**config.mk**
```make
export PLATFORM = ihp-sg13g2
export DESIGN_NAME = kbd_fifo_writer
export DESIGN_NICKNAME = d
export VERILOG_FILES = /design/src/rtl/kbd_fifo_writer.sv
export SDC_FILE = /design/constraint.sdc
export NUM_CORES = 1
export LEC_CHECK = 0
export ABC_AREA = 0
export BUFFER_PORTS_ARGS = -buffer_cell sg13g2_buf_4
export CAP_MARGIN = 20
export CELL_PAD_IN_SITES_DETAIL_PLACEMENT = 1
export CELL_PAD_IN_SITES_GLOBAL_PLACEMENT = 2
export CORE_UTILIZATION = 45
export CTS_BUF_LIST = sg13g2_buf_4 sg13g2_buf_8
export DETAILED_ROUTE_END_ITERATION = 8
export PLACE_DENSITY = 0.95
export SLEW_MARGIN = 10
export SYNTH_ARGS = -nofsm -noshare
export SYNTH_HDL_FRONTEND = slang
export SYNTH_SLANG_ARGS = --single-unit
```
**constraint.sdc**
```tcl
create_clock -name clk -period 3.2 [get_ports clk]
set_input_delay 0.96 -clock clk [delete_from_list [all_inputs] [get_ports clk]]
set_output_delay 0.96 -clock clk [all_outputs]
set_load 0.02 [all_outputs]
```
**src/rtl/kbd_fifo_writer.sv**
```systemverilog
// PS/2 keyboard receiver and scan-code-to-ASCII decoder feeding the 8-entry keyboard FIFO.
// Optional caps-lock handling is compiled in with `define CAPS_LOCK_EN.
module kbd_fifo_writer #(
  parameter int TIMEOUT_CYC = 50000,
  parameter int SYNC_STAGES = 3
) (
  input  logic       clk,
  input  logic       clrn,
  input  logic       ps2_clk,
  input  logic       ps2_data,
  input  logic [2:0] r_ptr,
  output logic       we_fifo,
  output logic [7:0] datain_fifo,
  output logic [2:0] count,
  output logic       overflow,
  output logic       shift_st
);

  typedef enum logic [2:0] {IDLE, RECV, CHECK, DECODE, WRITE} state_t;

  localparam int TW = $clog2(TIMEOUT_CYC + 1);

  state_t                 state_q;
  logic [SYNC_STAGES-1:0] kclk_q, kdat_q;
  logic                   kclk_prev_q;
  logic [3:0]             bitcnt_q;
  logic [9:0]             frame_q;
  logic [TW-1:0]          tmo_q;
  logic                   brk_q, ext_q, shift_q;
  logic [7:0]             ascii_q, datain_q;
  logic [2:0]             w_ptr_q;
  logic                   we_q, ovf_q;
`ifdef CAPS_LOCK_EN
  logic                   caps_q;
`endif

  logic       fall_d, bit_d, upper_d, mapped_d;
  logic [7:0] code_d, ascii_d;

  function automatic logic [8:0] map_code(input logic [7:0] code, input logic ext,
                                          input logic upper, input logic shift);
    logic [7:0] a;
    logic       m, letter;
    a = 8'h00; m = 1'b1; letter = 1'b0;
    if (ext) begin
      case (code)
        8'h4A:   a = 8'h2F;
        8'h5A:   a = 8'h0A;
        default: m = 1'b0;
      endcase
    end else begin
      case (code)
        8'h1C: begin a = "a"; letter = 1'b1; end  8'h32: begin a = "b"; letter = 1'b1; end
        8'h21: begin a = "c"; letter = 1'b1; end  8'h23: begin a = "d"; letter = 1'b1; end
        8'h24: begin a = "e"; letter = 1'b1; end  8'h2B: begin a = "f"; letter = 1'b1; end
        8'h34: begin a = "g"; letter = 1'b1; end  8'h33: begin a = "h"; letter = 1'b1; end
        8'h43: begin a = "i"; letter = 1'b1; end  8'h3B: begin a = "j"; letter = 1'b1; end
        8'h42: begin a = "k"; letter = 1'b1; end  8'h4B: begin a = "l"; letter = 1'b1; end
        8'h3A: begin a = "m"; letter = 1'b1; end  8'h31: begin a = "n"; letter = 1'b1; end
        8'h44: begin a = "o"; letter = 1'b1; end  8'h4D: begin a = "p"; letter = 1'b1; end
        8'h15: begin a = "q"; letter = 1'b1; end  8'h2D: begin a = "r"; letter = 1'b1; end
        8'h1B: begin a = "s"; letter = 1'b1; end  8'h2C: begin a = "t"; letter = 1'b1; end
        8'h3C: begin a = "u"; letter = 1'b1; end  8'h2A: begin a = "v"; letter = 1'b1; end
        8'h1D: begin a = "w"; letter = 1'b1; end  8'h22: begin a = "x"; letter = 1'b1; end
        8'h35: begin a = "y"; letter = 1'b1; end  8'h1A: begin a = "z"; letter = 1'b1; end
        8'h45: a = shift ? ")" : "0";
        8'h16: a = "1";  8'h1E: a = "2";  8'h26: a = "3";  8'h25: a = "4";
        8'h2E: a = "5";  8'h36: a = "6";  8'h3D: a = "7";
        8'h3E: a = shift ? "*" : "8";
        8'h46: a = shift ? "(" : "9";
        8'h55: a = shift ? "+" : "=";
        8'h4E: a = "-";  8'h4A: a = "/";  8'h49: a = ".";
        8'h29: a = 8'h20;  8'h5A: a = 8'h0A;  8'h66: a = 8'h08;
        8'h79: a = "+";  8'h7B: a = "-";  8'h7C: a = "*";  8'h71: a = ".";
        8'h70: a = "0";  8'h69: a = "1";  8'h72: a = "2";  8'h7A: a = "3";
        8'h6B: a = "4";  8'h73: a = "5";  8'h74: a = "6";  8'h6C: a = "7";
        8'h75: a = "8";  8'h7D: a = "9";
        default: m = 1'b0;
      endcase
      if (letter && upper) a = a - 8'h20;
    end
    return {m, a};
  endfunction

  always_comb begin
    fall_d = kclk_prev_q & ~kclk_q[SYNC_STAGES-1];
    bit_d  = kdat_q[SYNC_STAGES-1];
    code_d = frame_q[7:0];
`ifdef CAPS_LOCK_EN
    upper_d = shift_q ^ caps_q;
`else
    upper_d = shift_q;
`endif
    {mapped_d, ascii_d} = map_code(code_d, ext_q, upper_d, shift_q);
  end

  always_ff @(posedge clk or negedge clrn) begin
    if (!clrn) begin
      state_q     <= IDLE;
      kclk_q      <= '1;
      kdat_q      <= '1;
      kclk_prev_q <= 1'b1;
      bitcnt_q    <= '0;
      frame_q     <= '0;
      tmo_q       <= '0;
      brk_q       <= 1'b0;
      ext_q       <= 1'b0;
      shift_q     <= 1'b0;
      ascii_q     <= '0;
      datain_q    <= '0;
      w_ptr_q     <= '0;
      we_q        <= 1'b0;
      ovf_q       <= 1'b0;
`ifdef CAPS_LOCK_EN
      caps_q      <= 1'b0;
`endif
    end else begin
      kclk_q      <= {kclk_q[SYNC_STAGES-2:0], ps2_clk};
      kdat_q      <= {kdat_q[SYNC_STAGES-2:0], ps2_data};
      kclk_prev_q <= kclk_q[SYNC_STAGES-1];
      we_q        <= 1'b0;
      case (state_q)
        IDLE: if (fall_d && !bit_d) begin
          state_q  <= RECV;
          bitcnt_q <= 4'd1;
          tmo_q    <= '0;
        end
        RECV: if (fall_d) begin
          frame_q  <= {bit_d, frame_q[9:1]};
          bitcnt_q <= bitcnt_q + 4'd1;
          tmo_q    <= '0;
          if (bitcnt_q == 4'd10) state_q <= CHECK;
        end else if (tmo_q == TW'(TIMEOUT_CYC)) begin
          state_q <= IDLE;
        end else begin
          tmo_q <= tmo_q + 1'b1;
        end
        CHECK: state_q <= (^frame_q[8:0] && frame_q[9]) ? DECODE : IDLE;
        DECODE: begin
          state_q <= IDLE;
          if (code_d == 8'hF0) brk_q <= 1'b1;
          else if (code_d == 8'hE0) ext_q <= 1'b1;
          else begin
            brk_q <= 1'b0;
            ext_q <= 1'b0;
            if (code_d == 8'h12 || code_d == 8'h59) shift_q <= ~brk_q;
`ifdef CAPS_LOCK_EN
            else if (code_d == 8'h58) begin
              if (!brk_q) caps_q <= ~caps_q;
            end
`endif
            else if (!brk_q && mapped_d) begin
              ascii_q <= ascii_d;
              state_q <= WRITE;
            end
          end
        end
        WRITE: begin
          state_q <= IDLE;
          // One slot stays empty so a full FIFO is distinguishable from an empty one.
          if (w_ptr_q + 3'd1 != r_ptr) begin
            we_q     <= 1'b1;
            datain_q <= ascii_q;
            w_ptr_q  <= w_ptr_q + 3'd1;
          end else begin
            ovf_q <= 1'b1;
          end
        end
        default: state_q <= IDLE;
      endcase
    end
  end

  always_comb begin
    we_fifo     = we_q;
    datain_fifo = datain_q;
    count       = w_ptr_q;
    overflow    = ovf_q;
    shift_st    = shift_q;
  end

endmodule

```
**Yosys cells after proc, flatten, opt, wreduce, memory -nomap -nowiden**

Index checks and enable logic that the tools add are counted.

- Shifts and indexed selects: 0
- Add/subtract/negate cells: 4
- Equal/unequal tests: 74
- $lt $le $gt $ge: 0
- Bitwise gates (word level): 7
- Div/mod/pow operators: 0
- Multipliers: 0
- Multiplexer cells: 36
- Reduce and logical (&&, ||, !) cells: 32

Operators by type and width:

| kind | count |
|---|---|
| 7-bit case mux with 48 select lines | 1 |
| 8-bit by 7-bit equality test with 1-bit output, second input constant | 28 |
| 8-bit by 6-bit equality test with 1-bit output, second input constant | 23 |
| 8-bit by 5-bit equality test with 1-bit output, second input constant | 8 |
| 57-bit OR reduction | 1 |
| 16-bit two-way mux | 3 |
| 16-bit case mux with 2 select lines | 1 |
| 26-bit OR reduction | 1 |
| 3-bit two-way mux | 8 |
| 8-bit two-way mux | 3 |
| 5-bit two-way mux | 4 |
| 2-bit OR reduction | 10 |
| 16-bit by 1-bit adder with 16-bit output, second input constant | 1 |
| 16-bit equality test, second input constant | 1 |
| 8-bit equality test, second input constant | 2 |
| 3-bit case mux with 4 select lines | 1 |
| 6-bit case mux with 2 select lines | 1 |
| 1-bit two-way mux | 10 |
| 2-bit AND reduction | 5 |
| 3-bit inequality test, second input constant | 3 |
| 3-bit AND reduction | 3 |
| 9-bit XOR reduction | 1 |
| 4-bit two-way mux | 2 |
| 4-bit case mux with 2 select lines | 1 |
| 19 further kinds | 31 |

- Memories kept: 0
- Latch bits: 0
- Input bits: 7
- Output and inout bits: 14
- Memory bits (writable): 0
- ROM bits: 0
- Logic and storage cells: 168
- Register bits after elaboration: 64

**Depth between registers and ports, before layout**

Gate-level depths: netlist of the first run.

- Word-level depth: 10
- Mapped depth: 11
- Mapped depth without buffers: 8

**Worst setup path after synthesis of the first run**

No wires, ideal clock.

- Path kind: input-to-reg
- Start point: in r_ptr[2]
- End point: reg w_ptr_q[2], in the netlist count[2]
- Arrival time: 1.803 ns
- Library setup time: 0.125 ns
- Required time: 3.075 ns
- Cell stages on the path: 9
- Path buffers: 1
- Slack: 1.272 ns
- Cell sequence: xor2_1 > nor3_1 > a22oi_1 > o21ai_1 > nand2b_1 > buf_2 > inv_1 > nand3_1 > xnor2_1

- Word-level cells in the longest chain between the ends: 2

RTL lines:

| element | RTL line | RTL |
|---|---|---|
| start: declaration | 11 | `input logic [2:0] r_ptr,` |
| 3-bit inequality test | 161 | `if (w_ptr_q + 3'd1 != r_ptr) begin` |
| 2-bit AND reduction (no line) | - |  |
| end signal: assignment | 164 | `w_ptr_q <= w_ptr_q + 3'd1;` |
| end: declaration | 31 | `logic [2:0] w_ptr_q;` |

Every way passes these cells.
A chain may end at the register's enable or synchronous reset.

**Final worst setup path of the first run**

- Start point: reg frame_q[4]
- End point: reg ascii_q[4]

- Word-level cells in the longest chain between the ends: 7
- Elaborated cells between the ends (all ways): 90
- Classes of those cells: add/sub (1); eq/ne (61); mux (9); bitwise (3); reduce/logical (16)

RTL lines:

| element | RTL line | RTL |
|---|---|---|
| start: declaration | 27 | `logic [9:0] frame_q;` |
| start signal: assignment | 129 | `frame_q <= {bit_d, frame_q[9:1]};` |
| 8-bit by 7-bit equality test with 1-bit output (tied with other cells) | 52 | `case (code)` |
| 2-bit OR reduction (no line) or 26-bit OR reduction (tied branches) | - |  |
| 7-bit case mux with 48 select lines or 1-bit two-way mux (tied branches) | 52 |  |
| 8-bit two-way mux or 1-bit two-way mux (tied branches) | 45 | `if (ext) begin` |
| 8-bit by 6-bit subtractor with 8-bit output or 1-bit logical AND (tied branches) | 80 | `if (letter && upper) a = a - 8'h20;` |
| 8-bit two-way mux | 80 |  |
| 8-bit two-way mux | 45 |  |
| end signal: assignment | 153 | `ascii_q <= ascii_d;` |
| end: declaration | 30 | `logic [7:0] ascii_q, datain_q;` |

Parallel ways exist; a longest one is shown, timed or not. The select of a mux whose other input is x is not followed.

==> results of run 1 <==
==> layout make-up <==
class	instances	area, sq um	share of cell area
multi-input cells	381	3885	0.4823
flip-flops and latches	62	3037	0.3771
repair buffers	62	587.9	0.07299
clock buffers	17	391.9	0.04866
inverters	24	134.3	0.01667
clock inverters	2	10.89	0.001352
tie cells	1	7.258	0.0009011
==> worst max-delay path by stage <==
stage,cells after the start,slack (ns),start,to
2_1_floorplan,9,1.27,r_ptr[2],count[2]
3_3_place_gp,9,1.21,r_ptr[2],count[2]
3_5_place_dp,9,1.13,r_ptr[2],count[2]
4_1_cts,10,1.16,frame_q[4],ascii_q[4]
5_1_grt,10,0.97,frame_q[4],ascii_q[4]
6_report,10,1.10,frame_q[4],ascii_q[4]
==> synth_stat cells, drive strengths merged <==
master,number
a21o,3
a21oi,17
a221oi,5
a22oi,15
and2,18
and3,8
and4,5
buf,45
dfrbpq,62
inv,24
mux2,13
nand2,33
nand2b,21
nand3,22
nand3b,7
nand4,24
nor2,44
nor2b,21
nor3,25
nor4,11
o21ai,47
or2,8
or3,3
or4,6
tielo,1
xnor2,13
xor2,12
==> cell families (layout without fill, tap and decap cells) <==
kind of cell,after synthesis,count (layout),synth area share
and+or+nand+nor,256,256,0.3109
other,1,1,0.0009364
buffers and inverters,69,105,0.1060
muxes,13,13,0.03043
DFF,62,62,0.3919
AOI/OAI and AO/OA,87,87,0.1130
xor gates and xnor gates,25,25,0.04682
==> registers in the layout, indices dropped and copies added, names as in the netlist <==
name,flops
kdat_q,3
brk_q,1
overflow,1
shift_st,1
count,3
kclk_q,3
kclk_prev_q,1
ext_q,1
bitcnt_q,4
ascii_q,7
frame_q,10
state_q,3
datain_fifo,7
tmo_q,16
we_fifo,1
==> where the power goes <==
| part | switching, mW | internal, mW |
|---|---|---|
| clock | 0.214 | 0.378 |
| sequential | 0.0676 | 1.17 |
| combinational | 0.418 | 0.234 |
==> stage by stage <==
| step | hold slack [ns] | std cells | cell area, sq um | setup slack, ns |
|---|---|---|---|---|
| 2_1_floorplan | 0.1836 | 513 | 7751 | 1.272 |
| 3_3_place_gp | 0.1842 | 530 | 7651 | 1.205 |
| 3_5_place_dp | 0.1848 | 530 | 7651 | 1.129 |
| 4_1_cts | 0.1947 | 549 | 8054 | 1.155 |
| 5_1_grt | 0.2025 | 549 | 8054 | 0.9684 |
| 6_report | 0.1938 | 549 | 8054 | 1.102 |
==> layer usage <==
metal,GRT usage,up-vias,part of all wire
Metal3,0.1073,75,0.41
Metal2,0.2136,1769,0.56
Metal1,-,1904,-
Metal4,0.001637,0,0.029
Metal5,0,-,0
==> metrics.md, run 1 <==
| Metric | Value |
|---|---|
| Outcome | finished, violations left |
| Failing checks | fanout limit |
| Seq/Total Area, Yosys | 0.3919 |
| # DRC | 0 |
| Maximum vdd drop | 4.214 mV |
| Clock buffer depth | 2 |
| Final worst path period need | 2.098 ns |
| Die width | 166.2 um |
| DIE AREA | 0.02764 sq mm |
| Synth top area share | 0.3919 |
| Mapped Avg Cell Area | 15.11 sq um |
| Synth area leader | dfrbpq_1 |
| RSZ-0062 raised after global routing | no |
| MaxCap Viol Count | 0 |
| Seq cells post-synth | 62 |
| Critical Path Max Stage Delay | 0.27 ns |
| Top-level I/O count | 21 |
| Worst reg2reg setup slack | 1.10 ns |
| Buffers on Ports | 19 |
| Clk_skew | 0.004882 ns |
| Post-Syn Nets | 520 |
| Via/cell ratio | 6.827 |
| P per Cell Area | 307.8 mW/mm^2 |
| WL/cell | 28.19 um |
| Initial core utilization | 0.4619 |
| GP Congestion | 0.4661 |
| Period Utilization, post-route | 0.6556 |
| Detailed Route WL | 15.48 mm |
| Buf/Inv on CP | 3 |
| Largest net degree at the start of global routing | 17 |
| Worst Tran Pin Value | 0.4080 ns |
| Share of cells above drive strength 1 | 0.09290 |
| Metal4 WL | 453 um |
| Cell mode on critical path | buf_1 |
| CP required | 3.41 ns |
| Util after Layout | 0.4800 |
| Hold path start | kdat_q[1] |
| DP HPWL | 11.89 mm |
| Post-DRT Antenna Nets | 0 |
| Clock root cell | buf_4 |
| Syn Std Cell Area | 0.007751 sq mm |
| Max-fanout violation count | 1 |
| Lkg Pwr | 527.2 nW |
| Number of buffers created by CTS | 17 |
| Data arrival time of the worst path | 2.31 ns |
| Initial detailed-routing violation count | 186 |
| Cts hold-fix bufs | 0 |
| Wl on Metal2 | 8.703 mm |
| Area delta synth->final | 3.909% |
| Critical Setup Path Class | reg2reg |
| Htree depth | 4 |
| CP startpoint kind | flop |
| # setup viols final | 0 |
| Final nets | 556 |
| Worst hold path depth | 0 |
| Clock Pin Slew Worst Setup and Hold Paths | 0.03 ns |
| Fill cell count | 1,197 |
| Metal3 routed WL | 6.320 mm |
| Mapped Cells | 513 |
| Clock latency on the worst-skew pair | 0.33 ns |
| Final hold violation count | 0 |
| Global-route wire length before repair | 24.95 mm |
| Commonest non-fill, non-tap cell in the layout | dfrbpq_1 |
| Cell class contributing the biggest share of worst-path delay | simple AND/OR/NAND/NOR gates |
| Endpoint of the worst hold path | kdat_q[2] |
| Setup Total Neg Slack | 0 ns |
| CTS tree | built |
| Reg2reg start | frame_q[4] |
| Vias in the first global route | 3,842 |
| DRT Pass-1 Iters | 4 |
| Die Y | 166.2 um |
| Post-CTS Setup Bufs | 0 |
| Vias | 3,748 |
| Reg2reg end | ascii_q[4] |
| GRT overflow | 0 |
| Max Clk Rate | 476.7 MHz |
| Total Routing Usage GR | 0.07736 |
| Rel. slew slack | 0.8373 |
| CTS Sinks | 62 |
| Synth warnings | 1 |
| Tap cells | 0 |
| # diodes | 0 |
| Most frequent cells in the layout | dfrbpq_1 (62), o21ai_1 (47), nor2_1 (43), buf_1 (43), nand2_1 (31) |
| Pwr Total | 2.479 mW |
| Worst hold-check path type | reg2reg |
| Initial antenna violation count | 0 |
| Reg2Reg Depth | 10 |
| Max Slew Vio Count | 0 |
| Worst path cell trace | buf_1, buf_1, buf_1, nor2_1, and3_1, o21ai_1, nand4_1, nor4_2, a21oi_2, mux2_1 |
| Crit-path slowest cell | nand4_1 |
| Post-cts sizing count | 0 |
| Critical path peak fanout | 8 |
| CP Capture Type | flop |
| Site row count | 34 |
| Distinct cells, synth | 39 |
| Synth top area cells | dfrbpq_1 (39%), o21ai_1 (5.5%), buf_8 (4.3%) |
| Core area | 0.01678 sq mm |
No activity file was read; power rests on OpenSTA's default activity.
==> inputs of run 2 (changes only) <==
Settings changed: CORE_UTILIZATION 45 to 38, PLACE_DENSITY 0.95 to 0.87.
Clock period 3.2 ns to 1.77 ns, I/O delays scaled along.
==> run 2 against run 1 <==
Against the previous run:
- the flow still finishes with violations (fanout limit)
- first-iteration DRC count grew 68%
- sequential cell count is the same
- critical endpoint is now ascii_q[6]
- critical path depth shrank 2
- clock skew grew 0.0034 ns
- largest power group unchanged
==> metrics.md, run 2 (same netlist as run 1, synthesis figures left out) <==
| Metric | Value |
|---|---|
| Worst Tran Pin Value | 0.3349 ns |
| WL/cell | 27.49 um |
| GRT overflow | 0 |
| Share of cells above drive strength 1 | 0.1274 |
| Lkg Pwr | 708.5 nW |
| Post-DRT Antenna Nets | 0 |
| Vias | 3,834 |
| Tap cells | 0 |
| Global-route wire length before repair | 25.45 mm |
| Total placed instance area | 0.007949 sq mm |
| Reg2Reg Depth | 8 |
| Setup Total Neg Slack | 0 ns |
| Worst setup margin | 0.1030 ns |
| Buf/Inv on CP | 1 |
| Buffers on Ports | 19 |
| CTS Sinks | 62 |
| RSZ-0062 raised after global routing | no |
| # DRC | 0 |
| WHS | 0.1917 ns |
| Final nets | 588 |
| Critical Path Start | frame_q[7] |
| Via/cell ratio | 6.599 |
| Worst path cell trace | nand2b_1, buf_1, nor3_1, o21ai_1, nand4_1, nor4_2, a21oi_2, mux2_1 |
| # diodes | 0 |
| Largest Register | tmo_q |
| Site row count | 37 |
| Clk_skew | 0.008325 ns |
| Clock root cell | buf_8 |
| Stages on worst setup path | 8 |
| Data arrival time of the worst path | 1.77 ns |
| CP startpoint kind | flop |
| CTS tree | built |
| Crit-path slowest cell | dfrbpq_1 |
| Detailed Route WL | 15.97 mm |
| Critical path peak fanout | 8 |
| Worst hold-check path type | reg2reg |
| DRT Pass-1 Iters | 4 |
| Rel. slew slack | 0.8664 |
| Maximum vdd drop | 4.900 mV |
| Clock Pin Slew Worst Setup and Hold Paths | 0.03 ns |
| Most frequent cells in the layout | dfrbpq_1 (61), buf_1 (57), o21ai_1 (47) |
| Failing checks | fanout limit |
| Vias in the first global route | 4,075 |
| Initial detailed-routing violation count | 312 |
| Cts hold-fix bufs | 0 |
| GP Congestion | 0.5193 |
| CP required | 1.87 ns |
| Period Utilization, post-route | 0.9418 |
| Core area | 0.01994 sq mm |
| Total Routing Usage GR | 0.07000 |
| Max Clk Rate | 599.9 MHz |
| MaxCap Viol Count | 0 |
| Final worst path period need | 1.667 ns |
| Initial core utilization | 0.3888 |
| Max-fanout violation count | 1 |
| Worst hold path depth | 0 |
| Max Slew Vio Count | 0 |
| Fill cell count | 1,419 |
| Max reg flops | 16 |
| Clock latency on the worst-skew pair | 0.22 ns |
| Reg2reg start | frame_q[7] |
| Htree depth | 4 |
| DP HPWL | 12.58 mm |
| Initial antenna violation count | 0 |
| Hold path start | kdat_q[0] |
| Largest net degree at the start of global routing | 17 |
| Number of buffers created by CTS | 17 |
| Commonest non-fill, non-tap cell in the layout | dfrbpq_1 |
| P per Cell Area | 550.5 mW/mm^2 |
| Worst slack, placed | 0.1017 ns |
| Critical Path Max Stage Delay | 0.26 ns |
| Die width | 177.8 um |
| Critical Setup Path Class | reg2reg |
| Final hold violation count | 0 |
| Cell class contributing the biggest share of worst-path delay | simple AND/OR/NAND/NOR gates |
| Cell area after layout | 0.008413 sq mm |
| CP Capture Type | flop |
| DIE AREA | 0.03162 sq mm |
| Clock buffer depth | 2 |
| Outcome | finished, violations left |
| Worst reg2reg setup slack | 0.10 ns |
| Top-level I/O count | 21 |
| Largest regs | tmo_q (16), frame_q (10) |
| Die Y | 177.8 um |
| Area delta synth->final | 8.544% |
| # setup viols final | 0 |
| Util after Layout | 0.4220 |
-- run 2: cell type report --
cell class / count / area (sq um) / share of cell area
multi-input cells: 381 / 3917 / 0.4656
flip-flops and latches: 62 / 3039 / 0.3612
repair buffers: 94 / 903.6 / 0.1074
clock buffers: 17 / 401.0 / 0.04766
inverters: 24 / 134.3 / 0.01596
clock inverters: 2 / 10.89 / 0.001294
tie cells: 1 / 7.258 / 0.0008626
-- run 2: worst paths after layout --
check                            endpoint
min in group asynchronous       kclk_q[0]
max reg2reg                    ascii_q[6]
min                             kdat_q[1]
max                            ascii_q[6]
max in group asynchronous  datain_fifo[1]
min reg2reg                     kdat_q[1]
-- run 2: per-layer routing --
layer	vias to the layer above	global-route usage	wire length (um)
Metal2	1785	0.1673	7982
Metal5	-	0	30
Metal4	2	0.002284	633
Metal1	1969	-	-
Metal3	78	0.1157	7328
-- run 2: power by group --
part,switching [mW],total (mW),internal [mW]
sequential,0.134,2.25,2.11
clock,0.391,1.09,0.699
combinational,0.776,1.29,0.516
total,1.30,4.63,3.33
-- run 2: per-stage QoR --
step | total power [mW] | std cells
2_1_floorplan | 3.385 | 513
3_3_place_gp | 3.489 | 560
4_1_cts | 4.630 | 579
3_5_place_dp | 3.519 | 560
6_report | 4.632 | 581
5_1_grt | 4.859 | 581
-- run 2: what timing repair did --
item                                    CTS  global route
gates resized for setup                   0             7
endpoints found under the setup margin    0             7
setup buffers                             0             2
==> inputs of run 3 (changes only) <==
Settings changed: CORE_UTILIZATION 38 to 37, CTS_BUF_LIST sg13g2_buf_4 sg13g2_buf_8 to unset, PLACE_DENSITY 0.87 to 0.86, SLEW_MARGIN 10 to unset.
==> run 3 against run 2 <==
Against the previous run:
- the run still ends with fanout limit unresolved
- setup slack got worse by 0.0021 ns
- sequential share of layout area down 1.2 points
- final cell count down 0.52%
- sequential cell count unchanged
- utilization grew 0.93 points
- first-iteration DRC count down 18%
- via count grew 2.3%
- combinational power barely moved
- critical endpoint is now ascii_q[4]
- highest routed layer is now Metal4
==> metrics.md, run 3 (same netlist as run 1, synthesis figures left out) <==
| Metric | Value |
|---|---|
| Clock latency on the worst-skew pair | 0.29 ns |
| Vias in the first global route | 4,130 |
| Buffers on Ports | 19 |
| Clock Pin Slew Worst Setup and Hold Paths | 0.03 ns |
| Max Slew Vio Count | 0 |
| Die width | 179.7 um |
| Number of buffers created by CTS | 17 |
| DRT Pass-1 Iters | 4 |
| Rel. slew slack | 0.8753 |
| Post-DRT Antenna Nets | 0 |
| Initial antenna violation count | 0 |
| Critical path peak fanout | 8 |
| P per Cell Area | 620.3 mW/mm^2 |
| CP required | 1.94 ns |
| DP HPWL | 12.91 mm |
| MaxCap Viol Count | 0 |
| Largest Register | tmo_q |
| # DRC | 0 |
| Share of cells above drive strength 1 | 0.1246 |
| Max Clk Rate | 599.1 MHz |
| Critical Setup Path Class | reg2reg |
| WHS | 0.1921 ns |
| Total placed instance area | 0.007889 sq mm |
| Critical Path Max Stage Delay | 0.27 ns |
| CP Capture Type | flop |
| Data arrival time of the worst path | 1.84 ns |
| Metal3 routed WL | 7.533 mm |
| Total Routing Usage GR | 0.07263 |
| Most frequent cells in the layout | dfrbpq_1 (62), buf_1 (55), o21ai_1 (47) |
| Tap cells | 0 |
| CTS Sinks | 62 |
| Failing checks | fanout limit |
| Largest net degree at the start of global routing | 17 |
| Initial core utilization | 0.3849 |
| Crit-path slowest cell | dfrbpq_1 |
| Via/cell ratio | 6.789 |
| Largest regs | tmo_q (16), frame_q (10) |
| # setup viols final | 0 |
| Commonest non-fill, non-tap cell in the layout | dfrbpq_1 |
| Final worst path period need | 1.669 ns |
| Site row count | 37 |
| Clk_skew | 0.006642 ns |
| Worst setup margin | 0.1009 ns |
| Period Utilization, post-route | 0.9430 |
| Detailed Route WL | 16.89 mm |
| CTS tree | built |
| Final hold violation count | 0 |
| Htree depth | 4 |
| DIE AREA | 0.03230 sq mm |
| RSZ-0062 raised after global routing | no |
| Lkg Pwr | 712.9 nW |
| Die Y | 179.7 um |
| # diodes | 0 |
| Cell mode on critical path | and4_1 |
| GP Congestion | 0.5220 |
| WL/cell | 29.21 um |
| Vias | 3,924 |
| Max-fanout violation count | 1 |
| Clock buffer depth | 2 |
| Core area | 0.02014 sq mm |
| Maximum vdd drop | 16.84 mV |
| Max reg flops | 16 |
| CP startpoint kind | flop |
| Worst Tran Pin Value | 0.3126 ns |
| Setup Total Neg Slack | 0 ns |
| Metal4 WL | 520 um |
| Final nets | 585 |
| GRT overflow | 0 |
| Wl on Metal2 | 8.832 mm |
| Worst path cell trace | buf_4, nand2_2, nor4_1, a221oi_1, and4_1, and4_1, a21oi_2, mux2_1 |
| Pwr Total | 5.387 mW |
| Cell area after layout | 0.008686 sq mm |
| Global-route wire length before repair | 26.79 mm |
| Outcome | finished, violations left |
| Top-level I/O count | 21 |
| Area delta synth->final | 12.06% |
| Worst slack, placed | 0.09705 ns |
| Initial detailed-routing violation count | 257 |
| Clock root cell | buf_8 |
| Worst hold-check path type | reg2reg |
## run 3: final timing paths
check	startpoint	end	slack, ns	depth (start not counted)
worst max-delay path	frame_q[5]	ascii_q[4]	0.10	8
worst min-delay path	kdat_q[0]	kdat_q[1]	0.19	0
worst max register to register	frame_q[5]	ascii_q[4]	0.10	8
worst min register to register	kdat_q[0]	kdat_q[1]	0.19	0
max in group asynchronous	clrn	tmo_q[11]	0.86	3
min in group asynchronous	clrn	kclk_prev_q	0.45	1
## run 3: stage by stage
stage                     instances    util
after floorplan                 513       -
after global placement          558  0.3917
after CTS                       577  0.4295
after global routing            578  0.4313
after detailed placement        558  0.3917
final                           578  0.4313
## run 3: repair_timing
action | 4_1_cts | 5_1_grt
resized for setup | 0 | 8
setup buffers | 0 | 1
setup endpoints to repair | 0 | 6
hold buffers | 0 | 0
## run 3: critical path, delay by kind of cell, from the launching register on
family / cells / cell delay (ns)
compound gates: 2 / 0.35
mux: 1 / 0.19
simple gates: 4 / 0.57
buf+inv: 1 / 0.17
flops: 1 / 0.27
## run 3: final cells by class
class	instances	area (sq um)
repair buffers	91	845.5
tie cells	1	7.258
multi-input cells	381	3901
clock inverters	2	10.89
flip-flops and latches	62	3037
inverters	24	134.3
clock buffers	17	749.3
fillers	1417	11450
## run 3: power breakdown
| group | internal [mW] | switching [mW] |
|---|---|---|
| clock network | 1.35 | 0.520 |
| registers | 2.11 | 0.126 |
| logic | 0.493 | 0.781 |
## run 3: metal layers
| metal | share of wire | vias to the layer above | GRT usage |
|---|---|---|---|
| Metal1 | - | 1959 | - |
| Metal2 | 0.52 | 1873 | 0.1799 |
| Metal3 | 0.45 | 92 | 0.1148 |
| Metal4 | 0.031 | 0 | 0.002656 |
| Metal5 | 0 | - | 0 |
